This design was run with modified .lib files in place of the original ASAP7 PDK's. Gate delays, capacitances and power were changed (see the excerpt below), so these are not the results of the original ASAP7. The PDK's .lef, .gds and wire RC files are unchanged.

==> config.mk <==
export PLATFORM = asap7
export DESIGN_NAME = quad_decoder_flat
export DESIGN_NICKNAME = d
export VERILOG_FILES = /design/src/rtl/quad_pkg.sv /design/src/rtl/quad_decoder_if.sv /design/src/rtl/quad_input_filter.sv /design/src/rtl/quad_decoder.sv /design/src/flat_wrapper.sv
export SDC_FILE = /design/constraint.sdc
export NUM_CORES = 1
export LEC_CHECK = 0
export ABC_AREA = 0
export BUFFER_PORTS_ARGS = -buffer_cell BUFx2_ASAP7_75t_R
export CAP_MARGIN = 40
export CORE_ASPECT_RATIO = 0.9
export CORE_MARGIN = 1
export CORE_UTILIZATION = 48
export CORNER = TC
export DETAILED_ROUTE_END_ITERATION = 10
export PLACE_DENSITY = 0.69
export SYNTH_ARGS = -nofsm -noshare
export SYNTH_HDL_FRONTEND = slang
export SYNTH_SLANG_ARGS = --single-unit
export TC_NLDM_LIB_FILES = /design/modified/asap7sc7p5t_AO_RVT_TT_nldm_211120.lib /design/modified/asap7sc7p5t_INVBUF_RVT_TT_nldm_220122.lib /design/modified/asap7sc7p5t_OA_RVT_TT_nldm_211120.lib /design/modified/asap7sc7p5t_SIMPLE_RVT_TT_nldm_211120.lib /design/modified/asap7sc7p5t_SEQ_RVT_TT_nldm_220123.lib
==> constraint.sdc <==
# times in ps, capacitances in fF
create_clock -name clk -period 370 [get_ports clk]
set_input_delay 74 -clock clk [delete_from_list [all_inputs] [get_ports clk]]
set_output_delay 74 -clock clk [all_outputs]
set_load 5 [all_outputs]
==> src/rtl/quad_pkg.sv <==
// quad_pkg: shared types and constants for the x4 quadrature decoder.
//   trans_e     - classification of one filtered AB sample against the previous one
//   state_e     - decoder FSM encoding (INIT while the input pipeline settles, TRACK after)
//   AB_*        - Gray code positions of the forward sequence 10 -> 11 -> 01 -> 00 -> 10
//   TRANS_TBL   - 4x4 transition table indexed [prev_ab][cur_ab]
//   decode_step - table lookup helper
package quad_pkg;

  typedef enum logic [1:0] {
    TR_NONE = 2'd0,
    TR_INC  = 2'd1,
    TR_DEC  = 2'd2,
    TR_ILL  = 2'd3
  } trans_e;

  typedef enum logic {
    ST_INIT  = 1'b0,
    ST_TRACK = 1'b1
  } state_e;

  localparam logic [1:0] AB_S0 = 2'b10;
  localparam logic [1:0] AB_S1 = 2'b11;
  localparam logic [1:0] AB_S2 = 2'b01;
  localparam logic [1:0] AB_S3 = 2'b00;

  // Rows are the previous AB value (0..3), columns the current AB value (0..3).
  // Forward neighbours (A leads B) increment, reverse neighbours decrement,
  // and the diagonal-opposite code (both bits changed) is illegal.
  localparam trans_e TRANS_TBL [4][4] = '{
    '{TR_NONE, TR_DEC,  TR_INC,  TR_ILL },  // prev 00
    '{TR_INC,  TR_NONE, TR_ILL,  TR_DEC },  // prev 01
    '{TR_DEC,  TR_ILL,  TR_NONE, TR_INC },  // prev 10
    '{TR_ILL,  TR_INC,  TR_DEC,  TR_NONE}   // prev 11
  };

  function automatic trans_e decode_step(input logic [1:0] prev_ab, input logic [1:0] cur_ab);
    return TRANS_TBL[prev_ab][cur_ab];
  endfunction

endpackage

==> src/rtl/quad_decoder_if.sv <==
// quad_decoder_if: bundles the encoder phases, controls and decoder results.
//   quad_a, quad_b    - asynchronous encoder phases
//   en, clr, err_clr  - count enable, synchronous count clear, synchronous err clear
//   count, dir, step, err - signed position, last direction, step strobe, sticky error
// master drives phases/controls; slave (the decoder) drives the results.
interface quad_decoder_if #(
  parameter int CNT_W = 16
);
  logic             quad_a;
  logic             quad_b;
  logic             en;
  logic             clr;
  logic             err_clr;
  logic [CNT_W-1:0] count;
  logic             dir;
  logic             step;
  logic             err;

  modport master (
    output quad_a, quad_b, en, clr, err_clr,
    input  count, dir, step, err
  );

  modport slave (
    input  quad_a, quad_b, en, clr, err_clr,
    output count, dir, step, err
  );
endinterface

==> src/rtl/quad_input_filter.sv <==
// quad_input_filter: synchroniser plus glitch filter for one quadrature phase.
//   clk, reset - clock and asynchronous active-high reset
//   raw_i      - asynchronous phase input
//   filt_o     - synchronised level, changed only after FILT_LEN consecutive
//                synced samples differing from the current filtered level
module quad_input_filter #(
  parameter int SYNC_STAGES = 2,
  parameter int FILT_LEN    = 2
) (
  input  logic clk,
  input  logic reset,
  input  logic raw_i,
  output logic filt_o
);

  localparam int CW = (FILT_LEN > 1) ? $clog2(FILT_LEN) : 1;

  logic [SYNC_STAGES-1:0] sync_q;
  logic                   synced;
  logic [CW-1:0]          cnt_q, cnt_d;
  logic                   filt_q, filt_d;

  assign synced = sync_q[SYNC_STAGES-1];
  assign filt_o = filt_q;

  // Synchroniser shift chain; the oldest bit is the metastability-safe sample.
  always_ff @(posedge clk or posedge reset) begin
    if (reset) begin
      sync_q <= '0;
    end else begin
      sync_q <= {sync_q[SYNC_STAGES-2:0], raw_i};
    end
  end

  // Filter next state: count differing samples, flip the level on the FILT_LEN-th.
  always_comb begin
    cnt_d  = '0;
    filt_d = filt_q;
    if (synced != filt_q) begin
      if (cnt_q == CW'(FILT_LEN - 1)) begin
        filt_d = synced;
        cnt_d  = '0;
      end else begin
        cnt_d  = cnt_q + CW'(1);
      end
    end else begin
      cnt_d = '0;
    end
  end

  // Filter state register.
  always_ff @(posedge clk or posedge reset) begin
    if (reset) begin
      cnt_q  <= '0;
      filt_q <= 1'b0;
    end else begin
      cnt_q  <= cnt_d;
      filt_q <= filt_d;
    end
  end

endmodule

==> src/rtl/quad_decoder.sv <==
// quad_decoder: x4 quadrature decoder with filtered inputs.
//   clk, reset - clock and asynchronous active-high reset
//   bus        - slave side of quad_decoder_if (phases/controls in, results out)
// A clean input edge reaches count/step after SYNC_STAGES+FILT_LEN+1 clock edges.
module quad_decoder
  import quad_pkg::*;
#(
  parameter int CNT_W       = 16,
  parameter int SYNC_STAGES = 2,
  parameter int FILT_LEN    = 2
) (
  input  logic           clk,
  input  logic           reset,
  quad_decoder_if.slave  bus
);

  // The filters come out of reset at 0, so the filtered AB only reflects the
  // real input level SETTLE cycles after release. INIT keeps re-loading
  // prev_ab until then, so the level present at release is never decoded as
  // a step or an illegal jump.
  localparam int SETTLE = SYNC_STAGES + FILT_LEN;
  localparam int SW     = $clog2(SETTLE + 1);

  logic             filt_a, filt_b;
  logic [1:0]       filt_ab;
  trans_e           trans_s;
  state_e           state_q, state_d;
  logic [SW-1:0]    init_cnt_q, init_cnt_d;
  logic [1:0]       prev_q, prev_d;
  logic [CNT_W-1:0] count_q, count_d, count_step;
  logic             dir_q, dir_d;
  logic             step_q, step_d;
  logic             err_q, err_d;
  logic             ill_s;

  quad_input_filter #(.SYNC_STAGES(SYNC_STAGES), .FILT_LEN(FILT_LEN)) u_filt_a (
    .clk(clk), .reset(reset), .raw_i(bus.quad_a), .filt_o(filt_a)
  );

  quad_input_filter #(.SYNC_STAGES(SYNC_STAGES), .FILT_LEN(FILT_LEN)) u_filt_b (
    .clk(clk), .reset(reset), .raw_i(bus.quad_b), .filt_o(filt_b)
  );

  assign filt_ab = {filt_a, filt_b};
  assign trans_s = decode_step(prev_q, filt_ab);

  // FSM next state, transition decode and counter update.
  always_comb begin
    state_d    = state_q;
    init_cnt_d = init_cnt_q;
    prev_d     = filt_ab;
    count_step = count_q;
    dir_d      = dir_q;
    step_d     = 1'b0;
    ill_s      = 1'b0;
    case (state_q)
      ST_INIT: begin
        if (init_cnt_q == SW'(SETTLE)) begin
          state_d = ST_TRACK;
        end else begin
          init_cnt_d = init_cnt_q + SW'(1);
        end
      end
      ST_TRACK: begin
        case (trans_s)
          TR_INC: begin
            if (bus.en) begin
              count_step = count_q + CNT_W'(1);
              dir_d      = 1'b1;
              step_d     = 1'b1;
            end else begin
              count_step = count_q;
            end
          end
          TR_DEC: begin
            if (bus.en) begin
              count_step = count_q - CNT_W'(1);
              dir_d      = 1'b0;
              step_d     = 1'b1;
            end else begin
              count_step = count_q;
            end
          end
          TR_ILL:  ill_s = 1'b1;
          default: ill_s = 1'b0;
        endcase
      end
      default: state_d = ST_INIT;
    endcase
    // clr wins over a same-cycle step on the count only; step/dir still report it.
    count_d = bus.clr ? '0 : count_step;
    // A new illegal jump wins over a same-cycle err_clr.
    err_d   = (err_q & ~bus.err_clr) | ill_s;
  end

  // State and output registers.
  always_ff @(posedge clk or posedge reset) begin
    if (reset) begin
      state_q    <= ST_INIT;
      init_cnt_q <= '0;
      prev_q     <= 2'b00;
      count_q    <= '0;
      dir_q      <= 1'b0;
      step_q     <= 1'b0;
      err_q      <= 1'b0;
    end else begin
      state_q    <= state_d;
      init_cnt_q <= init_cnt_d;
      prev_q     <= prev_d;
      count_q    <= count_d;
      dir_q      <= dir_d;
      step_q     <= step_d;
      err_q      <= err_d;
    end
  end

  assign bus.count = count_q;
  assign bus.dir   = dir_q;
  assign bus.step  = step_q;
  assign bus.err   = err_q;

endmodule
==> src/flat_wrapper.sv <==
// flat-port wrapper written by rule: the top's interface ports become plain ports
module quad_decoder_flat import quad_pkg::*;
#(
  parameter int CNT_W       = 16,
  parameter int SYNC_STAGES = 2,
  parameter int FILT_LEN    = 2
)
  (clk, reset, bus_quad_a, bus_quad_b, bus_en, bus_clr, bus_err_clr, bus_count, bus_dir, bus_step, bus_err);
  quad_decoder_if #(.CNT_W(CNT_W)) bus_i ();
  input  logic clk;
  input  logic reset;
  input wire logic [$bits(bus_i.quad_a)-1:0] bus_quad_a;
  input wire logic [$bits(bus_i.quad_b)-1:0] bus_quad_b;
  input wire logic [$bits(bus_i.en)-1:0] bus_en;
  input wire logic [$bits(bus_i.clr)-1:0] bus_clr;
  input wire logic [$bits(bus_i.err_clr)-1:0] bus_err_clr;
  output wire logic [$bits(bus_i.count)-1:0] bus_count;
  output wire logic [$bits(bus_i.dir)-1:0] bus_dir;
  output wire logic [$bits(bus_i.step)-1:0] bus_step;
  output wire logic [$bits(bus_i.err)-1:0] bus_err;
  assign bus_i.quad_a = bus_quad_a;
  assign bus_i.quad_b = bus_quad_b;
  assign bus_i.en = bus_en;
  assign bus_i.clr = bus_clr;
  assign bus_i.err_clr = bus_err_clr;
  assign bus_count = bus_i.count;
  assign bus_dir = bus_i.dir;
  assign bus_step = bus_i.step;
  assign bus_err = bus_i.err;
  quad_decoder #(.CNT_W(CNT_W), .SYNC_STAGES(SYNC_STAGES), .FILT_LEN(FILT_LEN)) u_core (.clk(clk), .reset(reset), .bus(bus_i));
endmodule
==> asap7_excerpts/config.mk <==
# Excerpt of asap7/config.mk
# A value set with ?= is a default, which the design's own settings replace.
export DONT_USE_CELLS          = *x1p*_ASAP7* *xp*_ASAP7*
export DONT_USE_CELLS          += SDF* ICG*
export MIN_ROUTING_LAYER       ?= M2
export MIN_CLK_ROUTING_LAYER   ?= M4
export MAX_ROUTING_LAYER       ?= M7
==> asap7_excerpts/tech.lef <==
# Excerpt of asap7/lef/asap7_tech_1x_201209.lef
LAYER M2
  TYPE ROUTING ;
  DIRECTION HORIZONTAL ;
  WIDTH 0.018 ;
  PITCH 0.045 0.036 ;
END M2
LAYER M3
  TYPE ROUTING ;
  DIRECTION VERTICAL ;
  PITCH 0.036 ;
  WIDTH 0.018 ;
END M3
LAYER M4
  TYPE ROUTING ;
  DIRECTION HORIZONTAL ;
  PITCH 0.048 ;
  WIDTH 0.024 ;
END M4
LAYER M5
  TYPE ROUTING ;
  DIRECTION VERTICAL ;
  PITCH 0.048 ;
  WIDTH 0.024 ;
END M5
LAYER M6
  TYPE ROUTING ;
  DIRECTION HORIZONTAL ;
  PITCH 0.064 ;
  WIDTH 0.032 ;
END M6
LAYER M7
  TYPE ROUTING ;
  DIRECTION VERTICAL ;
  PITCH 0.064 ;
  WIDTH 0.032 ;
  TYPE ROUTING ;
  DIRECTION VERTICAL ;
END M7
# Excerpt of asap7/lef/asap7sc7p5t_28_R_1x_220121a.lef
SITE asap7sc7p5t
  CLASS CORE ;
  SIZE 0.054 BY 0.270 ;
END asap7sc7p5t
==> asap7_excerpts/setRC.tcl <==
# Excerpt of asap7/setRC.tcl
# Resistance in kohm and capacitance in fF, per um of wire. Final timing uses extracted values instead.
set_layer_rc -layer M2 -resistance 4.62311E-02 -capacitance 1.84542E-01
set_layer_rc -layer M3 -resistance 3.63251E-02 -capacitance 1.53955E-01
set_layer_rc -layer M4 -resistance 2.03083E-02 -capacitance 1.89434E-01
set_layer_rc -layer M5 -resistance 1.93005E-02 -capacitance 1.71593E-01
set_layer_rc -layer M6 -resistance 1.18619E-02 -capacitance 1.76146E-01
set_layer_rc -layer M7 -resistance 1.25311E-02 -capacitance 1.47030E-01
set_wire_rc -signal -resistance 3.23151E-02 -capacitance 1.73323E-01
set_wire_rc -clock -resistance 5.13971E-02 -capacitance 1.44549E-01
==> asap7_excerpts/modified/cells.lib <==
/* modified .lib: these are not the original PDK's values */
/* Excerpt of the modified library that the flow read. It holds, for a selection of cell families,
   the type with the most instances after synthesis of run 1. It also covers part of the worst setup
   path after layout of run 1. Delay tables are given for some arcs of that path, cut to the rows
   and columns near its slews and loads. Of an arc's conditions, only those that set its delay on
   the path are kept. Further tables are examples, with their first few index points only. Units and
   nominal conditions, the same in each file, are given once. Everything else is left out. */
/* /design/modified/asap7sc7p5t_AO_RVT_TT_nldm_211120.lib (modified) */
library (asap7sc7p5t_AO_RVT_TT_nldm_211120) {
  delay_model : table_lookup;
  capacitive_load_unit (1,ff);
  leakage_power_unit : "1pW";
  time_unit : "1ps";
  voltage_unit : "1V";
  nom_voltage : 0.7;
  lu_table_template (delay_template_7x7_x1) {
    variable_1 : input_net_transition;
    variable_2 : total_output_net_capacitance;
  }
  cell (AO21x1_ASAP7_75t_R) {
    area : 0.08748;
    leakage_power () {
      value : 209.906;
    }
    pin (Y) {
      direction : output;
      function : "(A1 * A2) + (B)";
      timing () {
        related_pin : "A1";
        timing_sense : positive_unate;
        timing_type : combinational;
        cell_fall (delay_template_7x7_x1) {
          index_1 ("5, 10, 20");
          index_2 ("0.72, 1.44");
          values ( \
            "15.1714, 17.5105", \
            "16.2997, 18.6419", \
            "18.809, 21.142" \
          );
        }
      }
    }
    pin (A1) {
      direction : input;
      capacitance : 0.600507;
      rise_capacitance : 0.600507;
      fall_capacitance : 0.591277;
    }
    pin (A2) {
      direction : input;
      capacitance : 0.615622;
      rise_capacitance : 0.615622;
      fall_capacitance : 0.615179;
    }
    pin (B) {
      direction : input;
      capacitance : 0.616396;
      rise_capacitance : 0.609671;
      fall_capacitance : 0.616396;
    }
  }
}
/* /design/modified/asap7sc7p5t_INVBUF_RVT_TT_nldm_220122.lib (modified) */
library (asap7sc7p5t_INVBUF_RVT_TT_nldm_211120) {
  lu_table_template (delay_template_7x7_x1) {
    variable_1 : input_net_transition;
    variable_2 : total_output_net_capacitance;
  }
  power_lut_template (power_template_7x7_x1) {
    variable_1 : input_transition_time;
    variable_2 : total_output_net_capacitance;
  }
  cell (BUFx2_ASAP7_75t_R) {
    area : 0.0729;
    leakage_power () {
      value : 151.433;
    }
    pin (Y) {
      direction : output;
      function : "A";
      timing () {
        related_pin : "A";
        timing_sense : positive_unate;
        timing_type : combinational;
        cell_rise (delay_template_7x7_x1) {
          index_1 ("5, 10, 20");
          index_2 ("1.44, 2.88, 5.76");
          values ( \
            "11.1404, 13.3216, 17.252", \
            "12.3098, 14.4451, 18.4476", \
            "14.435, 16.5847, 20.4978" \
          );
        }
      }
    }
    pin (A) {
      direction : input;
      capacitance : 0.528936;
      rise_capacitance : 0.528936;
      fall_capacitance : 0.528888;
    }
  }
  cell (INVx1_ASAP7_75t_R) {
    area : 0.04374;
    leakage_power () {
      value : 55.7631;
    }
    pin (Y) {
      direction : output;
      function : "!A";
      internal_power () {
        related_pin : "A";
        rise_power (power_template_7x7_x1) {
          index_1 ("5, 10, 20");
          index_2 ("0.72, 1.44, 2.88");
          values ( \
            "0.164128, 0.168422, 0.171323", \
            "0.15692, 0.160971, 0.162212", \
            "0.154393, 0.156954, 0.162045" \
          );
        }
      }
    }
    pin (A) {
      direction : input;
      capacitance : 0.557935;
      rise_capacitance : 0.557935;
      fall_capacitance : 0.557682;
    }
  }
  cell (INVx4_ASAP7_75t_R) {
    area : 0.08748;
    pin (Y) {
      direction : output;
      function : "!A";
      timing () {
        related_pin : "A";
        timing_sense : negative_unate;
        timing_type : combinational;
        cell_rise (delay_template_7x7_x1) {
          index_1 ("20, 40, 80");
          index_2 ("2.88, 5.76");
          values ( \
            "10.9188, 14.6506", \
            "14.6648, 19.8024", \
            "19.7302, 26.7714" \
          );
        }
      }
    }
    pin (A) {
      direction : input;
      capacitance : 2.10281;
      rise_capacitance : 2.10249;
      fall_capacitance : 2.10281;
    }
  }
}
/* /design/modified/asap7sc7p5t_OA_RVT_TT_nldm_211120.lib (modified) */
library (asap7sc7p5t_OA_RVT_TT_nldm_211120) {
  lu_table_template (delay_template_7x7_x1) {
    variable_1 : input_net_transition;
    variable_2 : total_output_net_capacitance;
  }
  cell (OA21x2_ASAP7_75t_R) {
    area : 0.10206;
    leakage_power () {
      value : 245.394;
    }
    pin (Y) {
      direction : output;
      function : "(A1 * B) + (A2 * B)";
      timing () {
        related_pin : "A1";
        timing_sense : positive_unate;
        timing_type : combinational;
        cell_rise (delay_template_7x7_x1) {
          index_1 ("5, 10");
          index_2 ("1.44, 2.88, 5.76");
          values ( \
            "14.9348, 17.546, 22.0782", \
            "16.0116, 18.6211, 23.1477" \
          );
        }
      }
    }
    pin (A1) {
      direction : input;
      capacitance : 0.560231;
      rise_capacitance : 0.552616;
      fall_capacitance : 0.560231;
    }
    pin (A2) {
      direction : input;
      capacitance : 0.59074;
      rise_capacitance : 0.589763;
      fall_capacitance : 0.59074;
    }
    pin (B) {
      direction : input;
      capacitance : 0.578381;
      rise_capacitance : 0.578381;
      fall_capacitance : 0.570762;
    }
  }
}
/* /design/modified/asap7sc7p5t_SIMPLE_RVT_TT_nldm_211120.lib (modified) */
library (asap7sc7p5t_SIMPLE_RVT_TT_nldm_211120) {
  lu_table_template (delay_template_7x7_x1) {
    variable_1 : input_net_transition;
    variable_2 : total_output_net_capacitance;
  }
  power_lut_template (power_template_7x7_x1) {
    variable_1 : input_transition_time;
    variable_2 : total_output_net_capacitance;
  }
  cell (AND2x2_ASAP7_75t_R) {
    area : 0.08748;
    leakage_power () {
      value : 203.709;
    }
    pin (Y) {
      direction : output;
      function : "(A * B)";
    }
    pin (A) {
      direction : input;
      capacitance : 0.65249;
      rise_capacitance : 0.65249;
      fall_capacitance : 0.634639;
    }
    pin (B) {
      direction : input;
      capacitance : 0.710535;
      rise_capacitance : 0.710134;
      fall_capacitance : 0.710535;
    }
  }
  cell (AND3x1_ASAP7_75t_R) {
    area : 0.08748;
    pin (Y) {
      direction : output;
      function : "(A * B * C)";
      timing () {
        related_pin : "B";
        timing_sense : positive_unate;
        timing_type : combinational;
        cell_fall (delay_template_7x7_x1) {
          index_1 ("5, 10, 20");
          index_2 ("2.88, 5.76");
          values ( \
            "12.798, 18.2694", \
            "13.8749, 19.3487", \
            "15.8534, 21.3434" \
          );
        }
      }
    }
    pin (A) {
      direction : input;
      capacitance : 0.796169;
      rise_capacitance : 0.795288;
      fall_capacitance : 0.796169;
    }
    pin (B) {
      direction : input;
      capacitance : 0.74657;
      rise_capacitance : 0.74657;
      fall_capacitance : 0.730486;
    }
    pin (C) {
      direction : input;
      capacitance : 0.745591;
      rise_capacitance : 0.745591;
      fall_capacitance : 0.728024;
    }
  }
  cell (FAx1_ASAP7_75t_R) {
    area : 0.20412;
    leakage_power () {
      value : 212.189;
    }
    pin (CON) {
      direction : output;
      function : "(!A * !B) + (!A * !CI) + (!B * !CI)";
      timing () {
        related_pin : "CI";
        timing_sense : negative_unate;
        timing_type : combinational;
        when : "(A * !B)";
        cell_fall (delay_template_7x7_x1) {
          index_1 ("10, 20");
          index_2 ("2.88, 5.76, 11.52");
          values ( \
            "15.9399, 25.2634, 43.8155", \
            "17.7465, 27.0151, 45.6429" \
          );
        }
      }
    }
    pin (SN) {
      direction : output;
      function : "(A * B * !CI) + (A * !B * CI) + (!A * B * CI) + (!A * !B * !CI)";
    }
    pin (A) {
      direction : input;
      capacitance : 2.42986;
      rise_capacitance : 2.42498;
      fall_capacitance : 2.42986;
    }
    pin (B) {
      direction : input;
      capacitance : 2.65562;
      rise_capacitance : 2.65449;
      fall_capacitance : 2.65562;
    }
    pin (CI) {
      direction : input;
      capacitance : 1.98763;
      rise_capacitance : 1.98476;
      fall_capacitance : 1.98763;
    }
  }
  cell (NAND2x1_ASAP7_75t_R) {
    area : 0.08748;
    leakage_power () {
      value : 106.746;
    }
    pin (Y) {
      direction : output;
      function : "(!A) + (!B)";
    }
    pin (A) {
      direction : input;
      capacitance : 1.30704;
      rise_capacitance : 1.30704;
      fall_capacitance : 1.25924;
    }
    pin (B) {
      direction : input;
      capacitance : 1.30724;
      rise_capacitance : 1.30527;
      fall_capacitance : 1.30724;
    }
  }
  cell (NAND2x2_ASAP7_75t_R) {
    area : 0.1458;
    pin (Y) {
      direction : output;
      function : "(!A) + (!B)";
      timing () {
        related_pin : "B";
        timing_sense : negative_unate;
        timing_type : combinational;
        cell_fall (delay_template_7x7_x1) {
          index_1 ("20, 40");
          index_2 ("5.76, 11.52, 23.04");
          values ( \
            "13.7685, 20.0821, 32.8843", \
            "17.9703, 25.3543, 38.0849" \
          );
        }
      }
    }
    pin (A) {
      direction : input;
      capacitance : 2.53711;
      rise_capacitance : 2.53711;
      fall_capacitance : 2.43875;
    }
    pin (B) {
      direction : input;
      capacitance : 2.69217;
      rise_capacitance : 2.69034;
      fall_capacitance : 2.69217;
    }
  }
  cell (NOR2x1_ASAP7_75t_R) {
    area : 0.08748;
    leakage_power () {
      value : 104.22;
    }
    pin (Y) {
      direction : output;
      function : "(!A * !B)";
      timing () {
        related_pin : "A";
        timing_sense : negative_unate;
        timing_type : combinational;
        cell_rise (delay_template_7x7_x1) {
          index_1 ("5, 10, 20");
          index_2 ("0.72, 1.44");
          values ( \
            "8.26157, 10.759", \
            "9.60001, 12.1172", \
            "11.7251, 14.526" \
          );
        }
      }
    }
    pin (A) {
      direction : input;
      capacitance : 1.31178;
      rise_capacitance : 1.2625;
      fall_capacitance : 1.31178;
    }
    pin (B) {
      direction : input;
      capacitance : 1.33251;
      rise_capacitance : 1.33251;
      fall_capacitance : 1.32927;
    }
  }
  cell (OR3x1_ASAP7_75t_R) {
    area : 0.08748;
    leakage_power () {
      value : 87.92;
    }
    pin (Y) {
      direction : output;
      function : "(A) + (B) + (C)";
    }
    pin (A) {
      direction : input;
      capacitance : 0.550103;
      rise_capacitance : 0.550103;
      fall_capacitance : 0.548153;
    }
    pin (B) {
      direction : input;
      capacitance : 0.514348;
      rise_capacitance : 0.503821;
      fall_capacitance : 0.514348;
    }
    pin (C) {
      direction : input;
      capacitance : 0.514614;
      rise_capacitance : 0.503105;
      fall_capacitance : 0.514614;
    }
  }
  cell (OR5x1_ASAP7_75t_R) {
    area : 0.11664;
    pin (Y) {
      direction : output;
      function : "(A) + (B) + (C) + (D) + (E)";
      timing () {
        related_pin : "E";
        timing_sense : positive_unate;
        timing_type : combinational;
        cell_fall (delay_template_7x7_x1) {
          index_1 ("20, 40, 80");
          index_2 ("0.72, 1.44, 2.88");
          values ( \
            "29.0489, 31.7645, 36.1325", \
            "30.9872, 33.7111, 38.0729", \
            "33.8956, 36.6698, 41.0925" \
          );
        }
      }
    }
    pin (A) {
      direction : input;
      capacitance : 0.480495;
      rise_capacitance : 0.480495;
      fall_capacitance : 0.479226;
    }
    pin (B) {
      direction : input;
      capacitance : 0.43679;
      rise_capacitance : 0.426085;
      fall_capacitance : 0.43679;
    }
    pin (C) {
      direction : input;
      capacitance : 0.435246;
      rise_capacitance : 0.424233;
      fall_capacitance : 0.435246;
    }
    pin (D) {
      direction : input;
      capacitance : 0.435831;
      rise_capacitance : 0.425048;
      fall_capacitance : 0.435831;
    }
    pin (E) {
      direction : input;
      capacitance : 0.470528;
      rise_capacitance : 0.458963;
      fall_capacitance : 0.470528;
    }
  }
  cell (TIEHIx1_ASAP7_75t_R) {
    area : 0.04374;
    leakage_power () {
      value : 0.84176;
    }
    pin (H) {
      direction : output;
      function : "1";
    }
  }
  cell (XNOR2x2_ASAP7_75t_R) {
    area : 0.16038;
    leakage_power () {
      value : 312.229;
    }
    pin (Y) {
      direction : output;
      function : "(A * B) + (!A * !B)";
      internal_power () {
        related_pin : "B";
        when : "!A";
        rise_power (power_template_7x7_x1) {
          index_1 ("5, 10, 20");
          index_2 ("1.44, 2.88");
          values ( \
            "0.597423, 0.606985", \
            "0.592593, 0.601759", \
            "0.58548, 0.594646" \
          );
        }
      }
    }
    pin (A) {
      direction : input;
      capacitance : 0.885116;
      rise_capacitance : 0.881238;
      fall_capacitance : 0.885116;
    }
    pin (B) {
      direction : input;
      capacitance : 0.855717;
      rise_capacitance : 0.855717;
      fall_capacitance : 0.760551;
    }
  }
  cell (XOR2x2_ASAP7_75t_R) {
    area : 0.16038;
    pin (Y) {
      direction : output;
      function : "(A * !B) + (!A * B)";
      timing () {
        related_pin : "A";
        timing_sense : negative_unate;
        timing_type : combinational;
        when : "B";
        cell_rise (delay_template_7x7_x1) {
          index_1 ("40, 80");
          index_2 ("5.76, 11.52");
          values ( \
            "31.5315, 38.6698", \
            "36.0013, 43.1312" \
          );
        }
      }
    }
    pin (A) {
      direction : input;
      capacitance : 0.837962;
      rise_capacitance : 0.763624;
      fall_capacitance : 0.837962;
    }
    pin (B) {
      direction : input;
      capacitance : 0.884548;
      rise_capacitance : 0.884548;
      fall_capacitance : 0.877547;
    }
  }
}
/* /design/modified/asap7sc7p5t_SEQ_RVT_TT_nldm_220123.lib (modified) */
library (asap7sc7p5t_SEQ_RVT_TT_nldm_220123) {
  lu_table_template (delay_template_7x7) {
    variable_1 : input_net_transition;
    variable_2 : total_output_net_capacitance;
  }
  power_lut_template (passive_power_template_7x1) {
    variable_1 : input_transition_time;
  }
  cell (DFFASRHQNx1_ASAP7_75t_R) {
    area : 0.37908;
    leakage_power () {
      value : 274.127;
    }
    pin (QN) {
      direction : output;
      function : "IQN";
      timing () {
        related_pin : "CLK";
        timing_sense : non_unate;
        timing_type : rising_edge;
        cell_fall (delay_template_7x7) {
          index_1 ("20, 40");
          index_2 ("5.76, 11.52");
          values ( \
            "62.5885, 78.3721", \
            "66.7289, 82.5236" \
          );
        }
      }
    }
    pin (CLK) {
      direction : input;
      capacitance : 0.536963;
      rise_capacitance : 0.536963;
      fall_capacitance : 0.534871;
      internal_power () {
        when : "(!D * !RESETN * !SETN * !QN)";
        rise_power (passive_power_template_7x1) {
          index_1 ("5, 10, 20");
          values ( \
            "0.216281, 0.213927, 0.209975" \
          );
        }
      }
    }
    pin (D) {
      direction : input;
      capacitance : 0.651548;
      rise_capacitance : 0.651548;
      fall_capacitance : 0.648156;
    }
    pin (RESETN) {
      direction : input;
      capacitance : 0.858156;
      rise_capacitance : 0.858156;
      fall_capacitance : 0.855296;
    }
    pin (SETN) {
      direction : input;
      capacitance : 1.25216;
      rise_capacitance : 1.2496;
      fall_capacitance : 1.25216;
    }
    ff (IQN,IQNN) {
      clear : "!SETN";
      clocked_on : "CLK";
      next_state : "!D";
      preset : "!RESETN";
    }
  }
}
# results with the modified .lib
# Cells and area after synthesis of run 1, for the excerpt's cell types
[synth_cell_usage]
columns = ["cell_type", "count", "total_area_um2"]
rows = [
  ["DFFASRHQNx1", 33, 12.510],
  ["INVx1", 33, 1.443],
  ["XNOR2x2", 16, 2.566],
  ["AND2x2", 16, 1.400],
  ["OR3x1", 16, 1.400],
  ["BUFx2", 13, 0.948],
  ["AND3x1", 12, 1.050],
  ["OA21x2", 11, 1.123],
  ["AO21x1", 11, 0.962],
  ["NAND2x1", 8, 0.700],
  ["NOR2x1", 8, 0.700],
  ["OR5x1", 6, 0.700],
  ["XOR2x2", 4, 0.642],
  ["FAx1", 1, 0.204],
  ["NAND2x2", 1, 0.146],
  ["INVx4", 1, 0.087],
  ["TIEHIx1", 1, 0.044],
  ["types not in the excerpt (20)", 59, 7.159],
  ["total", 250, 33.782],
]

# Slew, load and delay along the final worst setup path of run 1
# Loads are pin plus wire capacitance. Wire resistance can move a delay away from a plain table lookup.
[layout_launch]
kind = "register to register"
launch_clk_at_ps = 34.2
[layout_arcs]
columns = ["cell_type", "arc", "edges", "input_wire_delay_ps", "input_transition_ps", "fanout", "load_fF", "arc_delay_ps"]
rows = [
  ["DFFASRHQNx1", "CLK -> QN", "rise -> fall", 0.0, 25.0, 6, 5.84, 63.6],
  ["XOR2x2", "A -> Y", "fall -> rise", 0.6, 42.8, 9, 9.72, 35.9],
  ["NAND2x2", "B -> Y", "rise -> fall", 1.6, 31.2, 13, 12.75, 23.5],
  ["INVx4", "A -> Y", "fall -> rise", 1.4, 37.4, 2, 2.83, 14.0],
  ["FAx1", "CI -> CON", "rise -> fall", 0.2, 15.7, 6, 4.46, 21.9],
  ["OR5x1", "E -> Y", "fall -> fall", 0.4, 41.0, 1, 0.71, 31.0],
  ["AO21x1", "B -> Y", "fall -> fall", 0.1, 9.8, 1, 1.01, 17.9],
  ["AND3x1", "B -> Y", "fall -> fall", 0.1, 9.3, 4, 4.55, 16.7],
  ["OR4x1", "D -> Y", "fall -> fall", 0.4, 20.6, 2, 2.30, 28.5],
  ["AO21x1", "A1 -> Y", "fall -> fall", 0.2, 15.9, 1, 1.35, 19.8],
  ["AOI22x1", "A2 -> Y", "fall -> rise", 0.1, 10.9, 1, 0.73, 10.1],
]
[layout_capture]
arrival_ps = 322.2
required_ps = 390.6
path_slack_ps = 68.3

# results with the modified .lib
==> results.json, run 1 <==
{
  "min_period_ps": 302,
  "p_sw_share_pct": 51.9,
  "worstMarginPinSlew_ps": 162,
  "wl_per_cell_um": 1.74,
  "finalSetupTns_ps": 0,
  "dpl.hpwl_um": 458,
  "grt_pass1_vias": 2155,
  "die_x_um": 10.8,
  "cpMostUsedCell": "AO21x1",
  "ff2ff_setup_slack_ps": 68,
  "avgViaCountPerCell": 6.76,
  "cts_hold_buf": 0,
  "end_kind": "register",
  "pwr-share-clk_pct": 7.6,
  "crit_slowest_cell": "DFFASRHQNx1",
  "drtIter0Drc": 79,
  "io_buffers": 25,
  "slew_headroom_pct": 49.5,
  "yosysTopAreaCell": "DFFASRHQNx1",
  "overflow": 0,
  "slew_viol_final": 0,
  "arrival_ps": 322,
  "synth-seq-area-share_pct": 37.0,
  "synth_cell_types": 37,
  "grt_pass1_wl_um": 1020,
  "clock-sinks": 33,
  "ios": 26,
  "grt_max_degree": 22,
  "ant_nets": 0,
  "drc": 0,
  "die_h_um": 9.96,
  "worstPathBufferInverterCount": 1,
  "p_int_mw": 0.401,
  "rows": 29,
  "sequentialPowerShare_pct": 20.6,
  "min_from": "u_core.u_filt_b.sync_q[0]",
  "post-route-worst-setup-slack_ps": 68.3,
  "min_path_type": "register to register",
  "nets": 305,
  "ys_ff_latch": 33,
  "root_buffer": "BUFx2",
  "cts_resized": 0,
  "crit_start": "u_core.u_filt_b.filt_o",
  "die_area_um2": 108,
  "r2r-end": "u_core.bus.count[8]",
  "synth_ff_type": "DFFASRHQNx1",
  "status": "completed",
  "synth.avg_cell_area_um2": 0.135,
  "crit_family": "simple AND/OR/NAND/NOR gates",
  "crit_fanout": 13,
  "cts_tree": "built",
  "antenna_cells": 0,
  "cts_buffer_depth": 2,
  "initial_core_util_pct": 49.0,
  "critPathKind": "register to register",
  "final_cell_mix": "INVx1, DFFASRHQNx1, TIEHIx1",
  "drive_gt1_share_pct": 32.6,
  "clock_latency_ps": 35,
  "setup_violations": 0,
  "syn_inst": 250,
  "worst_ep_required_time_ps": 391,
  "clk_pin_slew_ps": 25,
  "whs_path_depth": 1,
  "core_area_um2": 68.9,
  "maxCapViolCount": 0,
  "vias": 2405,
  "p_switching_mw": 0.432,
  "cp-start-kind": "register",
  "cp_slowest_stage_delay_ps": 64,
  "cts_buffers": 5,
  "crit_chain": "XOR2x2 > NAND2x2 > INVx4 > FAx1 > OR5x1 > AO21x1 > AND3x1 > OR4x1 > AO21x1 > AOI22x1",
  "synth.cell_area_um2": 33.8,
  "rsz0062_at_grt": "no",
  "wirelength_um": 621,
  "gp_congestion": 0.553,
  "synth-async-reset-ratio_pct": 100,
  "area_delta_synth_final_pct": 11.8,
  "reg2reg_depth": 10,
  "synth_top_cell_area_share_pct": 37.0,
  "num-fill-cells": 391,
  "cts_max_level": 2,
  "p_leak_nw": 33.4,
  "power_density_nw_per_um2": 22100,
  "track_usage_pct": 7.21,
  "ys_top_cells_by_area": "DFFASRHQNx1, XNOR2x2, INVx1",
  "ir_worst_vdd_uv": 5270,
  "combPwrFrac_pct": 71.7,
  "place_ws_ps": 70.7,
  "yosys_warnings": 1,
  "fmax_ghz": 3.31,
  "r2r_start": "u_core.u_filt_b.filt_o",
  "fin_skew_ps": 3.55,
  "min_to": "u_core.u_filt_b.sync_q[1]",
  "dr.pass1.iters": 2,
  "hold_viol_final": 0,
  "fin_crit_sh_pct": 81.5,
  "postCtsSetupBuffers": 0
}
## worst max-delay path by stage
stage,to,slack (ps),cells past startpoint
final,u_core.bus.count[8],68,10
after global routing,u_core.bus.count[8],61,10
after CTS,u_core.bus.count[8],72,10
after detailed placement,u_core.bus.count[8],71,10
after global placement,u_core.bus.count[8],75,10
after floorplan,u_core.bus.count[8],91,12
## worst reg2reg max path, stage delays in order (launching register included)
cell and delay [ps]:
DFFASRHQNx1 64, XOR2x2 36, NAND2x2 25, INVx4 15, FAx1 22, OR5x1 31
AO21x1 18, AND3x1 17, OR4x1 29, AO21x1 20, AOI22x1 10
## state kept, by name (all words and copies together) (netlist names), 2 cells and up
register                cells
u_core.bus.count           16
u_core.init_cnt_q           3
u_core.prev_q               2
u_core.u_filt_a.sync_q      2
u_core.u_filt_b.sync_q      2
## stage by stage
step	instances	total power [mW]	instance area, um^2	utilization [%]	hold slack (ps)
after floorplan	282	0.740	35.2	-	35.1
after global placement	348	0.765	37.2	53.9	35.2
after detailed placement	348	0.769	37.2	53.9	36.0
after CTS	356	0.833	37.8	54.8	34.9
after global routing	356	0.863	37.8	54.8	33.7
final	356	0.833	37.8	54.8	34.5
## cell families (layout without fill, tap and decap cells)
logic type,count (synthesis),after routing,synth area share [%]
simple gates,95,95,27.6
buf+inv,55,71,9.93
compound gates,45,45,15.2
flops,33,33,37.0
xor+xnor,20,20,9.50
fa+ha+maj,1,1,0.604
other cells,1,33,0.129
## power groups by stage
stage	logic, mW	registers, mW	clock network, mW
2_1_floorplan	0.611	0.129	0
3_3_place_gp	0.592	0.173	0
3_5_place_dp	0.595	0.173	0
4_1_cts	0.597	0.171	0.0648
5_1_grt	0.620	0.176	0.0677
6_report	0.598	0.172	0.0635
## final cells by class
type	count	area, um^2	area share, %
inverter	36	1.65	4.36
timing repair buffer	27	2.00	5.29
clock buffer	5	0.365	0.965
tie	33	1.44	3.82
multi-input combinational	161	17.9	47.3
clock inverter	3	0.248	0.656
tap	58	1.69	4.48
sequential	33	12.5	33.1
## layer usage
layer / share of wire [%] / global-route usage [%] / wire length (um) / vias up
M7: 0 / 0 / 0 / -
M6: 0 / 0 / 0 / 0
M5: 2.3 / 1.95 / 14 / 0
M4: 9.5 / 2.27 / 59 / 17
M3: 49 / 14.1 / 304 / 159
M2: 39 / 16.8 / 243 / 1321
M1: - / - / - / 908
## synthesized netlist by cell type (2+ instances only)
master	number
OA211x2	4
OR3x1	16
NAND3x1	4
NOR2x1	8
BUFx2	13
AOI21x1	5
XOR2x2	4
XNOR2x2	16
AND2x2	16
AND3x1	12
DFFASRHQNx1	33
AO21x1	11
OR2x2	3
OR5x1	6
AND4x1	9
NOR3x1	2
OAI21x1	4
NAND2x1	8
BUFx3	2
AND5x1	5
OA21x2	11
INVx1	33
AOI22x1	3
OR4x1	5
BUFx6f	4
INVx2	2
Note: power is estimated with default switching activity, not from simulation.
==> inputs of run 2 (changes only) <==
==> constraint.sdc (replaced) <==
# times in ps, capacitances in fF
create_clock -name clk -period 305 [get_ports clk]
set_input_delay 61 -clock clk [delete_from_list [all_inputs] [get_ports clk]]
set_output_delay 61 -clock clk [all_outputs]
set_load 5 [all_outputs]
# results with the modified .lib
==> run 2 against run 1 <==
Effect of this change:
- combinational power up 27%
- final area up 1.3%
- sequential cell count unchanged
- worst hold slack worse by 12 ps
- clock power up 30%
- critical endpoint unchanged
==> results.json, run 2 (synthesis gave the netlist of run 1 again) <==
{
  "finalSetupTns_ps": 0,
  "rsz0062_at_grt": "no",
  "whs_path_depth": 1,
  "grt_pass1_vias": 2128,
  "initial_core_util_pct": 49.0,
  "wirelength_um": 609,
  "postCtsSetupBuffers": 0,
  "crit_slowest_cell": "DFFASRHQNx1",
  "fin_crit_sh_pct": 88.5,
  "min_from": "bus_quad_a",
  "p_leak_nw": 34.3,
  "final_area_um2": 38.3,
  "dpl.hpwl_um": 450,
  "worstPathBufferInverterCount": 1,
  "crit_family": "simple AND/OR/NAND/NOR gates",
  "overflow": 0,
  "die_h_um": 9.96,
  "largest_reg_flops": 16,
  "antenna_cells": 0,
  "worst_ep_required_time_ps": 325,
  "root_buffer": "BUFx2",
  "arrival_ps": 290,
  "cts_buffers": 5,
  "r2r-end": "u_core.bus.count[8]",
  "cts_max_level": 2,
  "ant_nets": 0,
  "hold_viol_final": 0,
  "ir_worst_vdd_uv": 6930,
  "clock_latency_ps": 35,
  "cts_hold_buf": 0,
  "final_cell_mix": "INVx1, DFFASRHQNx1, TIEHIx1",
  "area_delta_synth_final_pct": 13.3,
  "fin_skew_ps": 3.61,
  "clk_pin_slew_ps": 26,
  "die_x_um": 10.8,
  "gp_congestion": 0.564,
  "slew_headroom_pct": 70.3,
  "nets": 310,
  "avgViaCountPerCell": 6.53,
  "wl_per_cell_um": 1.69,
  "reg2reg_depth": 10,
  "cpMostUsedCell": "AO21x1",
  "power_density_nw_per_um2": 27000,
  "core_area_um2": 68.9,
  "rows": 29,
  "setup_violations": 0,
  "min_path_type": "primary input to register",
  "cts_buffer_depth": 2,
  "vias": 2359,
  "io_buffers": 25,
  "min_to": "u_core.u_filt_a.sync_q[0]",
  "crit_fanout": 9,
  "dr.pass1.iters": 3,
  "die_area_um2": 108,
  "worstMarginPinSlew_ps": 95.1,
  "ios": 26,
  "min_period_ps": 270,
  "maxCapViolCount": 0,
  "drc": 0,
  "grt_pass1_wl_um": 1010,
  "grt_max_degree": 34,
  "crit_start": "u_core.prev_q[1]",
  "cp-start-kind": "register",
  "ff2ff_setup_slack_ps": 35,
  "critPathKind": "register to register",
  "track_usage_pct": 7.15,
  "crit_chain": "XOR2x2 > NAND2x2 > INVx4 > FAx1 > OR5x1 > AO21x1 > AND3x1 > OR4x1 > AO21x1 > AOI22x1",
  "drtIter0Drc": 62,
  "clock-sinks": 33,
  "end_kind": "register",
  "r2r_start": "u_core.prev_q[1]",
  "drive_gt1_share_pct": 33.7,
  "cp_slowest_stage_delay_ps": 53,
  "fmax_ghz": 3.71,
  "slew_viol_final": 0,
  "dpl_cell_area_um2": 37.6,
  "cts_resized": 0,
  "cts_tree": "built",
  "status": "completed",
  "num-fill-cells": 386
}
-- run 2: cell count changes in the layout (fill, tap and decap cells not counted), sizes merged --
cell  delta
BUF      +5
-- run 2: layout make-up --
cell class              instances  area, um^2  share of cell area, %
flip-flops and latches         33        12.5                   32.7
clock buffers                   5       0.365                  0.952
inverters                      36        1.65                   4.30
repair buffers                 32        2.43                   6.36
tie cells                      33        1.44                   3.77
well taps                      58        1.69                   4.42
clock inverters                 3       0.306                  0.800
multi-input cells             161        17.9                   46.7
-- run 2: metrics by stage --
step	hold slack (ps)	power [mW]	util, %	cells	setup slack [ps]
after floorplan	35.1	0.897	-	282	26.4
final	22.7	1.03	55.5	361	35.1
after global routing	20.0	1.07	55.5	361	26.1
after detailed placement	36.0	0.951	54.6	353	35.9
after global placement	35.3	0.947	54.6	353	40.0
after CTS	21.2	1.03	55.5	361	35.4
-- run 2: metal layers --
metal / vias up / GRT usage, % / routed length [um]
M1: 918 / - / -
M2: 1295 / 16.7 / 251
M3: 130 / 14.4 / 296
M4: 16 / 1.91 / 48
M5: 0 / 1.72 / 13
M6: 0 / 0 / 0
M7: - / 0 / 0
-- run 2: worst max path at each step --
| stage | to | cells after the start |
|---|---|---|
| 3_5_place_dp | u_core.bus.count[8] | 10 |
| 2_1_floorplan | u_core.bus.count[8] | 12 |
| 4_1_cts | u_core.bus.count[8] | 10 |
| 6_report | u_core.bus.count[8] | 10 |
| 5_1_grt | u_core.bus.count[8] | 10 |
| 3_3_place_gp | u_core.bus.count[8] | 10 |
-- run 2: power by group --
group / switching, mW / internal, mW / leakage (nW)
Sequential: 0.0578 / 0.132 / 5.11
Combinational: 0.417 / 0.345 / 28.4
Clock: 0.0561 / 0.0264 / 0.797
Total: 0.531 / 0.504 / 34.3
==> inputs of run 3 (changes only) <==
--- a/config.mk
+++ b/config.mk
@@ -8,7 +8,7 @@
 export ABC_AREA = 0
 export BUFFER_PORTS_ARGS = -buffer_cell BUFx2_ASAP7_75t_R
 export CAP_MARGIN = 40
-export CORE_ASPECT_RATIO = 0.9
+export CORE_ASPECT_RATIO = 1.5
 export CORE_MARGIN = 1
 export CORE_UTILIZATION = 48
 export CORNER = TC
# results with the modified .lib
==> run 3 against run 2 <==
Effect of this change:
- die area is 0.58% higher
- global-route usage increased by 0.38 points
- fmax hardly changed
- utilization increased by 1.6 points
- combinational power up 0.9%
- sequential cell count did not move
- wire length rose by 2.0%
- sequential share of layout area fell by 0.47 points
- largest cell class unchanged
==> results.json, run 3 (synthesis gave the netlist of run 1 again) <==
{
  "postCtsSetupBuffers": 0,
  "min_period_ps": 270,
  "seqCellArea_um2": 12.5,
  "fin_crit_sh_pct": 88.5,
  "end_kind": "register",
  "dpl.hpwl_um": 476,
  "initial_core_util_pct": 49.7,
  "multi_input_area_um2": 17.9,
  "die_area_um2": 109,
  "cp-start-kind": "register",
  "final_area_um2": 38.8,
  "num-fill-cells": 409,
  "totalPowerFinal_mw": 1.04,
  "clk_pin_slew_ps": 27,
  "hold_viol_final": 0,
  "cp_slowest_stage_delay_ps": 52,
  "drt-m2-wl_um": 208,
  "drtIter0Drc": 63,
  "cts_buffers": 5,
  "min_path_type": "primary input to register",
  "avgViaCountPerCell": 6.22,
  "wl_m4_um": 34,
  "cts_hold_buf": 0,
  "slew_headroom_pct": 69.8,
  "wirelength_um": 621,
  "largest_reg_flops": 16,
  "die_h_um": 12.3,
  "dpl_cell_area_um2": 38.2,
  "area_delta_synth_final_pct": 14.9,
  "grt_max_degree": 34,
  "wl_m3_um": 357,
  "wl_per_cell_um": 1.64,
  "slew_viol_final": 0,
  "fin_skew_ps": 3.65,
  "critPathKind": "register to register",
  "cts_resized": 0,
  "cpMostUsedCell": "AO21x1",
  "finalSetupTns_ps": 0,
  "ant_nets": 0,
  "gp_congestion": 0.530,
  "maxCapViolCount": 0,
  "root_buffer": "BUFx2",
  "cts_max_level": 2,
  "crit_fanout": 9,
  "io_buffers": 25,
  "vias": 2353,
  "power_density_nw_per_um2": 26700,
  "overflow": 0,
  "setup_violations": 0,
  "rows": 37,
  "timing.hold.ws_ps": 21.7,
  "antenna_cells": 0,
  "nets": 311,
  "grt_pass1_wl_um": 1030,
  "final_cell_mix": "INVx1, DFFASRHQNx1, TIEHIx1",
  "ios": 26,
  "dr.pass1.iters": 4,
  "crit_slowest_cell": "DFFASRHQNx1",
  "grt_pass1_vias": 2220,
  "drc": 0,
  "arrival_ps": 290,
  "worst_ep_required_time_ps": 325,
  "worstMarginPinSlew_ps": 96.8,
  "status": "completed",
  "p_leak_nw": 34.5,
  "crit_chain": "XOR2x2 > NAND2x2 > INVx4 > FAx1 > OR5x1 > AO21x1 > AND3x1 > OR4x1 > AO21x1 > AOI22x1",
  "cts_tree": "built",
  "clock_latency_ps": 35,
  "ir_worst_vdd_uv": 5750,
  "drive_gt1_share_pct": 33.9,
  "die_x_um": 8.85,
  "track_usage_pct": 7.53,
  "clock-sinks": 33,
  "cts_buffer_depth": 2,
  "fmax_ghz": 3.70,
  "core_area_um2": 68.0,
  "rsz0062_at_grt": "no"
}
-- run 3: cell count changes in the layout (fill, tap and decap cells not counted) --
cell	change
BUFx3	+1
-- run 3: final timing paths --
| kind | to | slack, ps | startpoint | depth (start not counted) |
|---|---|---|---|---|
| setup / recovery | u_core.bus.count[8] | 35 | u_core.prev_q[1] | 10 |
| hold / removal | u_core.u_filt_a.sync_q[0] | 22 | bus_quad_a | 1 |
| setup reg to reg | u_core.bus.count[8] | 35 | u_core.prev_q[1] | 10 |
| hold reg to reg | u_core.u_filt_a.sync_q[1] | 35 | u_core.u_filt_a.sync_q[0] | 1 |
| max in group asynchronous | u_core.bus.count[4] | 232 | reset | 3 |
| min in group asynchronous | u_core.bus.err | 47 | reset | 3 |
-- run 3: layout make-up --
type	instances	area share, %
inverters	36	4.24
clock buffers	5	0.939
flip-flops and latches	33	32.2
well taps	74	5.56
tie cells	33	3.72
multi-input cells	161	46.0
clock inverters	3	0.789
repair buffers	33	6.50
-- run 3: worst max-delay path, delay by kind of cell, from the launching register on --
family                     cells  cell delay, ps
adders and majority gates      1              21
xor gates and xnor gates       1              35
buffers and inverters          1               9
AOI/OAI and AO/OA              3              47
DFF                            1              52
and+or+nand+nor                4              88
-- run 3: where the power goes --
part / switching [mW] / total, mW / leakage [nW] / internal [mW]
Clock: 0.0543 / 0.0806 / 0.797 / 0.0263
Sequential: 0.0547 / 0.187 / 5.11 / 0.132
Combinational: 0.421 / 0.769 / 28.6 / 0.348
Total: 0.530 / 1.04 / 34.5 / 0.506
-- run 3: layer usage --
| metal | vias to the layer above | track usage [%] | part of all wire (%) |
|---|---|---|---|
| M1 | 920 | - | - |
| M2 | 1322 | 14.0 | 33 |
| M3 | 88 | 17.4 | 57 |
| M4 | 23 | 2.07 | 5.5 |
| M5 | 0 | 2.89 | 3.5 |
| M6 | 0 | 0 | 0 |
| M7 | - | 0 | 0 |
-- run 3: stage by stage --
step | util, % | instances | setup slack, ps
2_1_floorplan | - | 282 | 26.4
3_3_place_gp | 56.1 | 370 | 40.8
3_5_place_dp | 56.1 | 370 | 37.2
4_1_cts | 57.1 | 378 | 36.4
5_1_grt | 57.1 | 378 | 25.5
6_report | 57.1 | 378 | 34.9
